===== src/rtl/multicycle_processor.sv =====
// multicycle_processor: multi-cycle core with a synchronous instruction ROM
// and a handshaked data memory. It has an 8-entry register file and supports
// branch, jump, halt and data-memory wait states.
// Optional feature macro: ILLEGAL_TRAP_EN. When it is defined, opcodes 14/15
// halt the core. When it is undefined, they retire as NOP. In both cases the
// sticky illegal flag is set.
module multicycle_processor #(
    parameter int DATA_W = 8,
    parameter int PC_W   = 8,
    parameter int ADDR_W = 8
) (
    input  logic              clk,
    input  logic              reset,
    output logic [PC_W-1:0]   imem_addr,
    input  logic [15:0]       imem_rdata,
    output logic              dmem_req,
    output logic              dmem_we,
    output logic [ADDR_W-1:0] dmem_addr,
    output logic [DATA_W-1:0] dmem_wdata,
    input  logic [DATA_W-1:0] dmem_rdata,
    input  logic              dmem_ack,
    output logic [PC_W-1:0]   pc_out,
    output logic [DATA_W-1:0] proc_out,
    output logic              halted,
    output logic              illegal
);

    // state  | meaning
    // FETCH  | imem_addr=pc, ROM word arrives next cycle
    // DECODE | latch ir, resolve NOP/JMP/HALT/illegal
    // EXEC   | ALU result, memory address, or branch
    // MEM    | dmem_req held until dmem_ack
    // WB     | write rd, advance pc
    // HALT   | terminal until reset
    typedef enum logic [2:0] {S_FETCH, S_DECODE, S_EXEC, S_MEM, S_WB, S_HALT} state_t;

    localparam logic [3:0] OP_NOP  = 4'd0,  OP_ADD = 4'd1,  OP_SUB  = 4'd2,  OP_AND = 4'd3;
    localparam logic [3:0] OP_OR   = 4'd4,  OP_XOR = 4'd5,  OP_SLL  = 4'd6,  OP_SRL = 4'd7;
    localparam logic [3:0] OP_ADDI = 4'd8,  OP_LW  = 4'd9,  OP_SW   = 4'd10, OP_BEQ = 4'd11;
    localparam logic [3:0] OP_JMP  = 4'd12, OP_HALT = 4'd13;

    state_t            state;
    logic [PC_W-1:0]   pc;
    logic [15:0]       ir;
    logic [DATA_W-1:0] regs [8];
    logic [DATA_W-1:0] result;

    logic [DATA_W-1:0] rd_val, rs_val, imm_d, alu, ea;
    logic [PC_W-1:0]   imm_p;

    assign imem_addr = pc;
    assign pc_out    = pc;

    // The register file cannot change between DECODE and WB, so operands
    // are read directly from it using the latched ir.
    assign rd_val = regs[ir[11:9]];
    assign rs_val = regs[ir[8:6]];
    assign imm_d  = DATA_W'($signed(ir[5:0]));
    assign imm_p  = PC_W'($signed(ir[5:0]));
    assign ea     = rs_val + imm_d;

    // ALU result for the register-writing ops.
    always_comb begin
        alu = '0;
        case (ir[15:12])
            OP_ADD:  alu = rd_val + rs_val;
            OP_SUB:  alu = rd_val - rs_val;
            OP_AND:  alu = rd_val & rs_val;
            OP_OR:   alu = rd_val | rs_val;
            OP_XOR:  alu = rd_val ^ rs_val;
            OP_SLL:  alu = (int'(ir[4:0]) >= DATA_W) ? '0 : rd_val << ir[4:0];
            OP_SRL:  alu = (int'(ir[4:0]) >= DATA_W) ? '0 : rd_val >> ir[4:0];
            OP_ADDI: alu = rd_val + imm_d;
            default: alu = '0;
        endcase
    end

    // Control FSM with the datapath registers and the registered outputs.
    always_ff @(posedge clk or negedge reset) begin
        if (!reset) begin
            state      <= S_FETCH;
            pc         <= '0;
            ir         <= '0;
            result     <= '0;
            for (int i = 0; i < 8; i++) regs[i] <= '0;
            dmem_req   <= 1'b0;
            dmem_we    <= 1'b0;
            dmem_addr  <= '0;
            dmem_wdata <= '0;
            proc_out   <= '0;
            halted     <= 1'b0;
            illegal    <= 1'b0;
        end else begin
            case (state)
                S_FETCH: state <= S_DECODE;
                S_DECODE: begin
                    ir <= imem_rdata;
                    case (imem_rdata[15:12])
                        OP_NOP: begin
                            pc    <= pc + PC_W'(1);
                            state <= S_FETCH;
                        end
                        OP_JMP: begin
                            pc    <= PC_W'(imem_rdata[5:0]);
                            state <= S_FETCH;
                        end
                        OP_HALT: begin
                            halted <= 1'b1;
                            state  <= S_HALT;
                        end
                        4'd14, 4'd15: begin
                            illegal <= 1'b1;
`ifdef ILLEGAL_TRAP_EN
                            halted  <= 1'b1;
                            state   <= S_HALT;
`else
                            pc      <= pc + PC_W'(1);
                            state   <= S_FETCH;
`endif
                        end
                        default: state <= S_EXEC;
                    endcase
                end
                S_EXEC: begin
                    case (ir[15:12])
                        OP_BEQ: begin
                            pc    <= (rd_val == rs_val) ? pc + PC_W'(1) + imm_p : pc + PC_W'(1);
                            state <= S_FETCH;
                        end
                        OP_LW, OP_SW: begin
                            dmem_req   <= 1'b1;
                            dmem_we    <= (ir[15:12] == OP_SW);
                            dmem_addr  <= ADDR_W'(ea);
                            dmem_wdata <= rd_val;
                            state      <= S_MEM;
                        end
                        default: begin
                            result <= alu;
                            state  <= S_WB;
                        end
                    endcase
                end
                S_MEM: begin
                    if (dmem_ack) begin
                        dmem_req <= 1'b0;
                        if (dmem_we) begin
                            pc    <= pc + PC_W'(1);
                            state <= S_FETCH;
                        end else begin
                            result <= dmem_rdata;
                            state  <= S_WB;
                        end
                    end
                end
                S_WB: begin
                    regs[ir[11:9]] <= result;
                    if (ir[11:9] == 3'd7) proc_out <= result;
                    pc    <= pc + PC_W'(1);
                    state <= S_FETCH;
                end
                S_HALT: state <= S_HALT;
                default: state <= S_FETCH;
            endcase
        end
    end

endmodule

===== config.mk =====
export PLATFORM = ihp-sg13g2
export DESIGN_NAME = multicycle_processor
export DESIGN_NICKNAME = d
export VERILOG_FILES = /design/src/rtl/multicycle_processor.sv
export SDC_FILE = /design/constraint.sdc
export NUM_CORES = 1
export LEC_CHECK = 0
export BUFFER_PORTS_ARGS = -buffer_cell sg13g2_buf_2
export CAP_MARGIN = 20
export CORE_MARGIN = 22
export CORE_UTILIZATION = 50
export CTS_CLUSTER_SIZE = 4
export DETAILED_ROUTE_END_ITERATION = 10
export HOLD_SLACK_MARGIN = 0.05
export PLACE_DENSITY = 0.66
export SLEW_MARGIN = 20
export SYNTH_ARGS = -nofsm -noshare
export SYNTH_HDL_FRONTEND = slang
export SYNTH_SLANG_ARGS = --single-unit

===== constraint.sdc =====
create_clock -name clk -period 2.2 [get_ports clk]
set_input_delay 0.22 -clock clk [delete_from_list [all_inputs] [get_ports clk]]
set_output_delay 0.22 -clock clk [all_outputs]
set_load 0.02 [all_outputs]

==> results of run 1 <==
==> critical path: stages, from the launching register on <==
cell and delay (ps):
dfrbpq_2 250, buf_8 110, mux2_1 150, mux4_1 240, a21oi_2 100, buf_2 110
xnor2_1 130, nor3_2 180, buf_1 110, and3_1 130, o21ai_1 110, buf_2 130
o21ai_1 110, a21oi_1 80, a21o_1 110
==> cell usage in the layout, fill, tap and decap left out, drive strengths merged, types with 25 or more instances in the layout <==
| master | synthesis | routed |
|---|---|---|
| dfrbpq | 119 | 119 |
| nand2 | 67 | 67 |
| mux2 | 107 | 107 |
| mux4 | 26 | 26 |
| a21oi | 83 | 83 |
| buf | 107 | 282 |
| o21ai | 72 | 72 |
| inv | 30 | 39 |
| xnor2 | 38 | 38 |
| a22oi | 25 | 25 |
| nand2b | 25 | 25 |
| a221oi | 25 | 25 |
| nor2 | 83 | 83 |
==> kinds of logic (layout without fill, tap and decap cells) <==
kind of cell	Yosys count	after routing	synth area share (%)
xor+xnor	46	46	4.290
compound gates	221	221	14.48
mux	133	133	18.85
simple gates	298	298	16.83
flops	119	119	37.45
buf+inv	137	336	8.090
==> registers in the layout, summed over array words and instances, names as in the netlist <==
signal and cells:
halted 1, dmem_we 1, dmem_req 1, state 3, illegal 1, result 8, imem_addr 8, dmem_addr 8
dmem_wdata 8, ir 16, proc_out 1, regs 63
==> per-stage QoR <==
stage          util [%]  cell area (um2)  total power (W)  setup TNS (ps)
3_3_place_gp      52.85            16190          0.01116               0
2_1_floorplan         -            15570         0.009717               0
6_report          60.06            18400          0.01477               0
5_1_grt           60.06            18400          0.01554          -243.3
4_1_cts           58.81            18010          0.01436               0
3_5_place_dp      52.85            16190          0.01122          -84.65
==> power by group through the flow <==
| stage | Clock [W] | Sequential, W | Combinational [W] |
|---|---|---|---|
| 5_1_grt | 0.00318 | 0.00478 | 0.00758 |
| 3_5_place_dp | 0 | 0.00470 | 0.00652 |
| 4_1_cts | 0.00306 | 0.00469 | 0.00661 |
| 3_3_place_gp | 0 | 0.00469 | 0.00647 |
| 6_report | 0.00304 | 0.00469 | 0.00703 |
| 2_1_floorplan | 0 | 0.00453 | 0.00519 |
==> metal layers <==
layer   up-vias  routed length, um
Metal1     3858                  -
Metal2     3568              17660
Metal3      249              15910
Metal4        4               1868
Metal5        -                  6
==> timing repair <==
action                     CTS  global route
setup buffers                1            29
hold endpoints to repair    16             0
pin swaps                    2            21
setup endpoints to repair    6            17
hold buffers                15             0
gates resized for setup      4            33
==> cell type report <==
class	instances	area, um2	area share (%)
Clock buffer	49	1504	8.176
Sequential cell	119	5837	31.73
Clock inverter	9	48.99	0.2663
Multi-Input combinational cell	698	8517	46.30
Inverter	30	165.1	0.8975
Timing Repair Buffer	248	2324	12.63
==> path summary, 6_finish.rpt <==
path	startpoint	to	slack (ps)	cells past startpoint
hold / removal	imem_rdata[14]	illegal	80	3
setup / recovery	ir[9]	imem_addr[3]	40	14
hold reg to reg	illegal	illegal	280	1
min in group asynchronous	reset	regs[62]	100	1
setup reg to reg	ir[9]	imem_addr[3]	40	14
max in group asynchronous	reset	dmem_wdata[1]	1400	4
==> results.md, run 1 <==
* Vias in the first global route at 7623
* Psw at 0.005073 W
* Post-synth top cells: 119 x dfrbpq_1, 106 x mux2_1, 81 x a21oi_1
* N_diodes at 0
* Total clock sinks at 119
* Avg WL per Cell at 30.74 um
* Pre-CTS setup slack at -36.47 ps
* Worst skew pair latency at 380 ps
* GPL Wtd Cong at 0.5149
* DRC errors left at 0
* Die ar. at 0.04859 mm2
* TAP cells at 0
* Cell area after synthesis at 0.01557 mm2
* Slew Limit Fails at 0
* Fill cell total of the finished layout at 1571
* Initial Util at 50.82%
* Worst-path fanout max at 7
* Tot GR Track Use at 9.510%
* CP endpoint kind: flop
* Post-synthesis sequential area ratio at 37.45%
* Crit path DAT at 2410 ps
* Worst setup SP type: flop
* Leakage at 899.3 nW
* Vias after detailed routing at 7679
* Critical path type: reg2reg
* First DRT Iteration DRCs at 458
* Max cap viols at 0
* Grt Metal4 use at 0.3843%
* FMAX at 462.0 MHz
* Clk pwr share at 20.6%
* Metal2 usage at 23.17%
* Synth warn at 1
* Worst-Margin Slew at 456.4 ps
* Finish-stage setup viols at 0
* Share of cells above drive strength 1 at 15.35%
* Die Y-Extent at 220.4 um
* Worst Hold Margin at 83.15 ps
* Clock slew at reported path FFs at 20 ps
* Dpl cells at 1050
* Failing checks: max-fanout violations
* Final Instance Count excl. Fillers at 1153
* Core area at 0.03063 mm2
* Main synth FF type: dfrbpq_1
* Initial antenna violation count at 0
* H-tree levels at 5
* CTS max path bufs at 3
* Maximum VDD drop at 14.95 mV
* Syn Inst Count at 954
* WL final at 35.44 mm
* Post-DP HPWL at 26.98 mm
* Port buffer count at 70
* 1st-pass router iterations at 4
* First-pass GRT wire length at 52.82 mm
* Total CTS buffers at 49
* Outcome: finished with violations
* CTS tree: done
* Largest net degree at the start of global routing at 17
* Grt Metal3 use at 15.38%
* Final period util at 98.38%
* Syn Area/Cell at 16.32 um2
* Hold Vio Cnt, Final at 0
* #FFs+latches synth at 119
* Max-fanout violation count at 1
* Critical Path RT at 2450 ps
* P per Cell Area at 802.7 mW/mm2
* Slew margin rel. at 81.80%
* Num rows at 46
* Total gr overflow at 0
* Switch share at 34.35%
* Fin crit period at 2164 ps
* Synth area leader: dfrbpq_1
* Seq pwr share at 31.8%
* Area share of the largest cell type after synthesis at 37.45%
* Vias per cell at 6.660
* Root Buffer: buf_8
* Clock Skew at 17.57 ps
* Top-count cell post-synth: dfrbpq_1
* Post-Syn Nets at 981
* # IOs at 71
* Cell internal pwr at 0.009693 W
* GRT busiest layer: Metal2
* Top post-synthesis cells by area: dfrbpq_1 37%, mux2_1 12%, mux4_1 6.4%, a21oi_1 4.7%, o21ai_1 4.2%
* Comb power frac at 47.6%
* Chip Width at 220.4 um
* Worst setup margin at 35.54 ps
* Post-DRT Antenna Nets at 0
* Worst hold path type: in2reg
* Area Overhead vs Synth at 18.18%
* Post-synth cell types at 37
* Layout Nets at 1173
Note: power is estimated with default switching activity, not from simulation.
==> run 2, diff against run 1 <==
clock period = 2.15 ns   (was 2.2 ns; I/O delays follow)
==> results.md, run 2 (synthesis gave the netlist of run 1 again) <==
* Sequential Area at 0.005837 mm2
* Final design utilization at 60.82%
* Tot GR Track Use at 9.877%
* # IOs at 71
* Clock Skew at 27.30 ps
* CTS tree: done
* Outcome: finished with violations
* Fin crit period at 2092 ps
* Failing checks: max-fanout violations
* Die Y-Extent at 220.4 um
* Critical path type: reg2reg
* Worst path top cell family by delay: buffers and inverters
* P per Cell Area at 817.2 mW/mm2
* Port buffer count at 70
* Metal2 usage at 24.98%
* 1st-pass router iterations at 4
* Maximum VDD drop at 14.02 mV
* Worst-Margin Slew at 407.6 ps
* Leakage at 886.8 nW
* Placed Instance Area at 0.01648 mm2
* Finish-stage setup viols at 0
* Critical Path RT at 2410 ps
* Worst skew pair latency at 380 ps
* Switch share at 34.51%
* Layout Nets at 1206
* Clock slew at reported path FFs at 20 ps
* Initial antenna violation count at 0
* Post-DP HPWL at 27.43 mm
* Worst hold stages at 3
* WL final at 36.01 mm
* Initial Util at 50.82%
* Final instance area at 0.01863 mm2
* Post-DRT Antenna Nets at 0
* Area Overhead vs Synth at 19.69%
* First DRT Iteration DRCs at 417
* H-tree levels at 5
* Slew margin rel. at 83.75%
* Chip Width at 220.4 um
* CP bufs+invs at 6
* Grt Metal3 use at 15.57%
* Crit path DAT at 2350 ps
* Multi-input logic area at 0.008513 mm2
* RSZ-0062 raised after global routing: yes
* Psw at 0.005255 W
* Die ar. at 0.04859 mm2
* Share of cells above drive strength 1 at 15.43%
* Clk pwr share at 20.6%
* Grt Metal4 use at 0%
* Total CTS buffers at 49
* Max cap viols at 0
* Num rows at 46
* CTS max path bufs at 3
* Worst hold path type: in2reg
* Cell mode on critical path: buf_8
* Seq pwr share at 31.5%
* Crit-path cells: buf_8 -> buf_8 -> buf_8 -> buf_4 -> mux4_1 -> mux2_2 -> xnor2_1 -> nand3_1 -> nor3_2 -> nand3_1 -> buf_2 -> nor2_2 -> buf_2 -> a221oi_1 -> a21oi_1 -> nor2_1 -> nor2b_1
* Vias in the first global route at 7736
* Worst setup margin at 57.82 ps
* Cell internal pwr at 0.009970 W
* First-pass GRT wire length at 55.01 mm
* Instance count on the critical path at 17
* Comb power frac at 48.0%
* Core area at 0.03063 mm2
* Commonest non-fill, non-tap cell in the layout: buf_1
* Worst-path fanout max at 8
* DRC errors left at 0
* GRT busiest layer: Metal2
* Top flop regs: regs (63), ir (16)
* Largest reg by FF count: regs
* Most frequent cells in the layout: 157 x buf_1, 115 x dfrbpq_1, 103 x mux2_1
* N_diodes at 0
* TAP cells at 0
* Critical path's largest stage delay at 180 ps
* Slowest cell on the critical path: dfrbpq_1
* Vias after detailed routing at 7890
* Total clock sinks at 119
* Pre-CTS setup slack at -57.36 ps
* Vias per cell at 6.653
* Max reg flops at 63
* Avg WL per Cell at 30.36 um
* GPL Wtd Cong at 0.5086
* FMAX at 478.0 MHz
* CP endpoint kind: flop
* Max-fanout violation count at 1
* R2R depth at 17
* Total gr overflow at 0
* Root Buffer: buf_8
* Slew Limit Fails at 0
* Hold Vio Cnt, Final at 0
* Final period util at 97.31%
* Worst setup SP type: flop
* Largest net degree at the start of global routing at 17
* Fill cell total of the finished layout at 1574
==> run 2: cell count changes in the layout (fill, tap and decap cells not counted), sizes merged <==
cell         delta
dlygate4sd3     +2
buf            +31
==> run 2: what timing repair did <==
item,4_1_cts,5_1_grt
endpoints found under the hold margin,17,3
gates resized for setup,5,24
hold buffers,15,2
pin swaps,1,26
setup buffers,0,27
endpoints found under the setup margin,11,14
==> run 2: final timing paths <==
path / slack [ps] / end / start
setup reg to reg: 60 / imem_addr[2] / ir[8]
hold / removal: 90 / ir[9] / imem_rdata[9]
hold reg to reg: 280 / illegal / illegal
setup / recovery: 60 / imem_addr[2] / ir[8]
max in group asynchronous: 1050 / dmem_wdata[1] / reset
min in group asynchronous: 450 / regs[39] / reset
==> run 2: tightest hold or removal path: cells and delay by family <==
kind                   cells  cell delay [ps]
AO/OA/AOI/OAI              1               70
buffers and inverters      1               60
AND/OR/NAND/NOR            1               60
==> run 2: per-stage QoR <==
stage          power (W)  cells  setup TNS, ps  hold slack, ps
4_1_cts          0.01486   1157              0           53.49
3_3_place_gp     0.01159   1084         -31.25           275.4
2_1_floorplan   0.009943    954              0           271.8
5_1_grt          0.01604   1186         -47.29           88.42
6_report         0.01523   1186              0           88.88
3_5_place_dp     0.01167   1084         -293.8           277.3
==> run 2: area by class of cell <==
type / instances / area share (%)
multi-input cells: 698 / 45.70
flip-flops and latches: 119 / 31.33
repair buffers: 281 / 13.76
clock buffers: 49 / 8.074
inverters: 30 / 0.8765
clock inverters: 9 / 0.2630
==> run 2: power groups by stage <==
| stage | combinational (W) | sequential (W) | clock, W |
|---|---|---|---|
| after CTS | 0.00695 | 0.00478 | 0.00314 |
| after floorplan | 0.00531 | 0.00463 | 0 |
| after detailed placement | 0.00687 | 0.00479 | 0 |
| final | 0.00730 | 0.00479 | 0.00313 |
| after global placement | 0.00681 | 0.00478 | 0 |
| after global routing | 0.00788 | 0.00488 | 0.00328 |
==> run 2: routing by layer <==
| layer | routed length, um | share of wire [%] |
|---|---|---|
| Metal5 | 0 | 0 |
| Metal4 | 1627 | 4.5 |
| Metal2 | 18380 | 51 |
| Metal3 | 16000 | 44 |
==> run 3, diff against run 2 <==
SETUP_SLACK_MARGIN = 0.3   (was unset)
==> results.md, run 3 (synthesis gave the netlist of run 1 again) <==
* Outcome: finished with violations
* Failing checks: max-fanout violations
* CP endpoint kind: flop
* First-pass GRT wire length at 56.60 mm
* Critical path's largest stage delay at 250 ps
* Detail Route Metal4 WL at 2.131 mm
* CTS max path bufs at 3
* Avg WL per Cell at 30.97 um
* DRC errors left at 0
* TAP cells at 0
* Max reg flops at 63
* FMAX at 471.5 MHz
* Num rows at 46
* Tot GR Track Use at 10.25%
* GPL Wtd Cong at 0.5049
* Finish-stage setup viols at 0
* Most frequent cells in the layout: 174 x buf_1, 113 x dfrbpq_1, 101 x mux2_1
* Worst path top cell family by delay: compound AO/OA/AOI/OAI gates
* Worst-Margin Slew at 412.1 ps
* Crit-path cells: buf_8 -> mux4_1 -> mux2_2 -> and2_1 -> a221oi_1 -> a221oi_1 -> nor3_2 -> a21oi_2 -> nor2_2 -> mux2_1 -> a221oi_1 -> a22oi_1
* Comb power frac at 50.2%
* N_diodes at 0
* Port buffer count at 70
* 1st-pass router iterations at 4
* Psw at 0.005506 W
* Area Overhead vs Synth at 23.85%
* Post-DRT Antenna Nets at 0
* Clock slew at reported path FFs at 30 ps
* Fin crit period at 2121 ps
* H-tree levels at 5
* Post-DP HPWL at 27.55 mm
* Metal2 wire length at 19.17 mm
* DR WL Metal3 at 16.41 mm
* Die Y-Extent at 220.4 um
* Final period util at 98.65%
* Total gr overflow at 0
* Final Instance Count excl. Fillers at 1218
* Leakage at 856.6 nW
* Worst hold path type: in2async
* Root Buffer: buf_8
* Maximum VDD drop at 12.41 mV
* # IOs at 71
* Total CTS buffers at 49
* Worst skew pair latency at 370 ps
* Dpl cells at 1098
* Vias after detailed routing at 8058
* Layout Nets at 1237
* Top flop regs: regs (63), ir (16)
* Clk pwr share at 19.8%
* Clock Skew at 8.418 ps
* Vias per cell at 6.616
* Setup crit start: ir[8]
* Chip Width at 220.4 um
* Vias in the first global route at 7991
* Worst-path fanout max at 5
* First DRT Iteration DRCs at 557
* Core area at 0.03063 mm2
* Switch share at 34.40%
* Final design utilization at 62.94%
* RSZ-0062 raised after global routing: yes
* CTS tree: done
* Cell mode on critical path: a221oi_1
* Placed Instance Area at 0.01670 mm2
* Initial antenna violation count at 0
* P per Cell Area at 830.2 mW/mm2
* Worst setup SP type: flop
* Share of cells above drive strength 1 at 18.39%
* Final instance area at 0.01928 mm2
* Critical Path RT at 2390 ps
* Critical path type: reg2reg
* R2r startpoint: ir[8]
* Seq pwr share at 30.0%
* Max cap viols at 0
* Largest reg by FF count: regs
* Slew Limit Fails at 0
* Hold Vio Cnt, Final at 0
* Cell internal pwr at 0.01050 W
* WL final at 37.72 mm
* Initial Util at 50.82%
* Slowest cell on the critical path: dfrbpq_2
* Max-fanout violation count at 1
* Crit path DAT at 2360 ps
* Commonest non-fill, non-tap cell in the layout: buf_1
* CP bufs+invs at 1
* Slew margin rel. at 83.56%
* Die ar. at 0.04859 mm2
* Total clock sinks at 119
* Largest net degree at the start of global routing at 17
run 3: layout make-up:
class,count,area [um2]
timing repair buffer,312,3104
multi-input combinational,698,8606
clock buffer,50,1511
inverter,30,166.9
fill,1529,11350
clock inverter,9,48.99
sequential,119,5841
run 3: repair_timing:
item | 4_1_cts | 5_1_grt
hold buffers | 15 | 1
endpoints found under the hold margin | 17 | 1
endpoints found under the setup margin | 20 | 21
setup buffers | 33 | 12
pin swaps | 37 | 34
gates resized for setup | 42 | 31
gates cloned | 0 | 0
run 3: worst reg2reg max path: cells and delay by family, from the launching register on:
kind / cells / stage delay (ps)
AOI/OAI and AO/OA: 5 / 650
buffers and inverters: 1 / 120
DFF: 1 / 250
muxes: 3 / 630
and+or+nand+nor: 3 / 350
run 3: path summary, 6_finish.rpt:
path	cells past startpoint	slack [ps]	to
max in group asynchronous	4	1340	regs[20]
max	12	30	result[6]
min reg2reg	1	280	illegal
max reg2reg	12	30	result[6]
min in group clk	3	80	illegal
min	1	70	proc_out[7]
run 3: power by group through the flow:
stage	registers [W]	clock network (W)	logic (W)
floorplan	0.00464	0	0.00533
detailed placement	0.00481	0	0.00710
CTS	0.00481	0.00317	0.00760
finish	0.00481	0.00316	0.00803
global placement	0.00480	0	0.00703
global route	0.00490	0.00330	0.00860
run 3: stage by stage:
stage / total power, W / hold WS [ps] / setup WS (ps) / TNS [ps]
after floorplan: 0.009973 / 271.8 / 221.1 / 0
after global placement: 0.01183 / 273.2 / -67.78 / -67.78
after detailed placement: 0.01191 / 275.2 / -73.76 / -73.76
after CTS: 0.01558 / 52.38 / 75.06 / 0
after global routing: 0.01680 / 50.39 / -59.21 / -417.5
final: 0.01601 / 66.19 / 28.92 / 0
run 3: metal layers:
layer   share of wire [%]  vias to the layer above  GRT usage, %
Metal1                  -                     4000             -
Metal2                 51                     3763         25.56
Metal3                 44                      293         15.91
Metal4                5.6                        2        0.6772
Metal5              0.021                        -             0
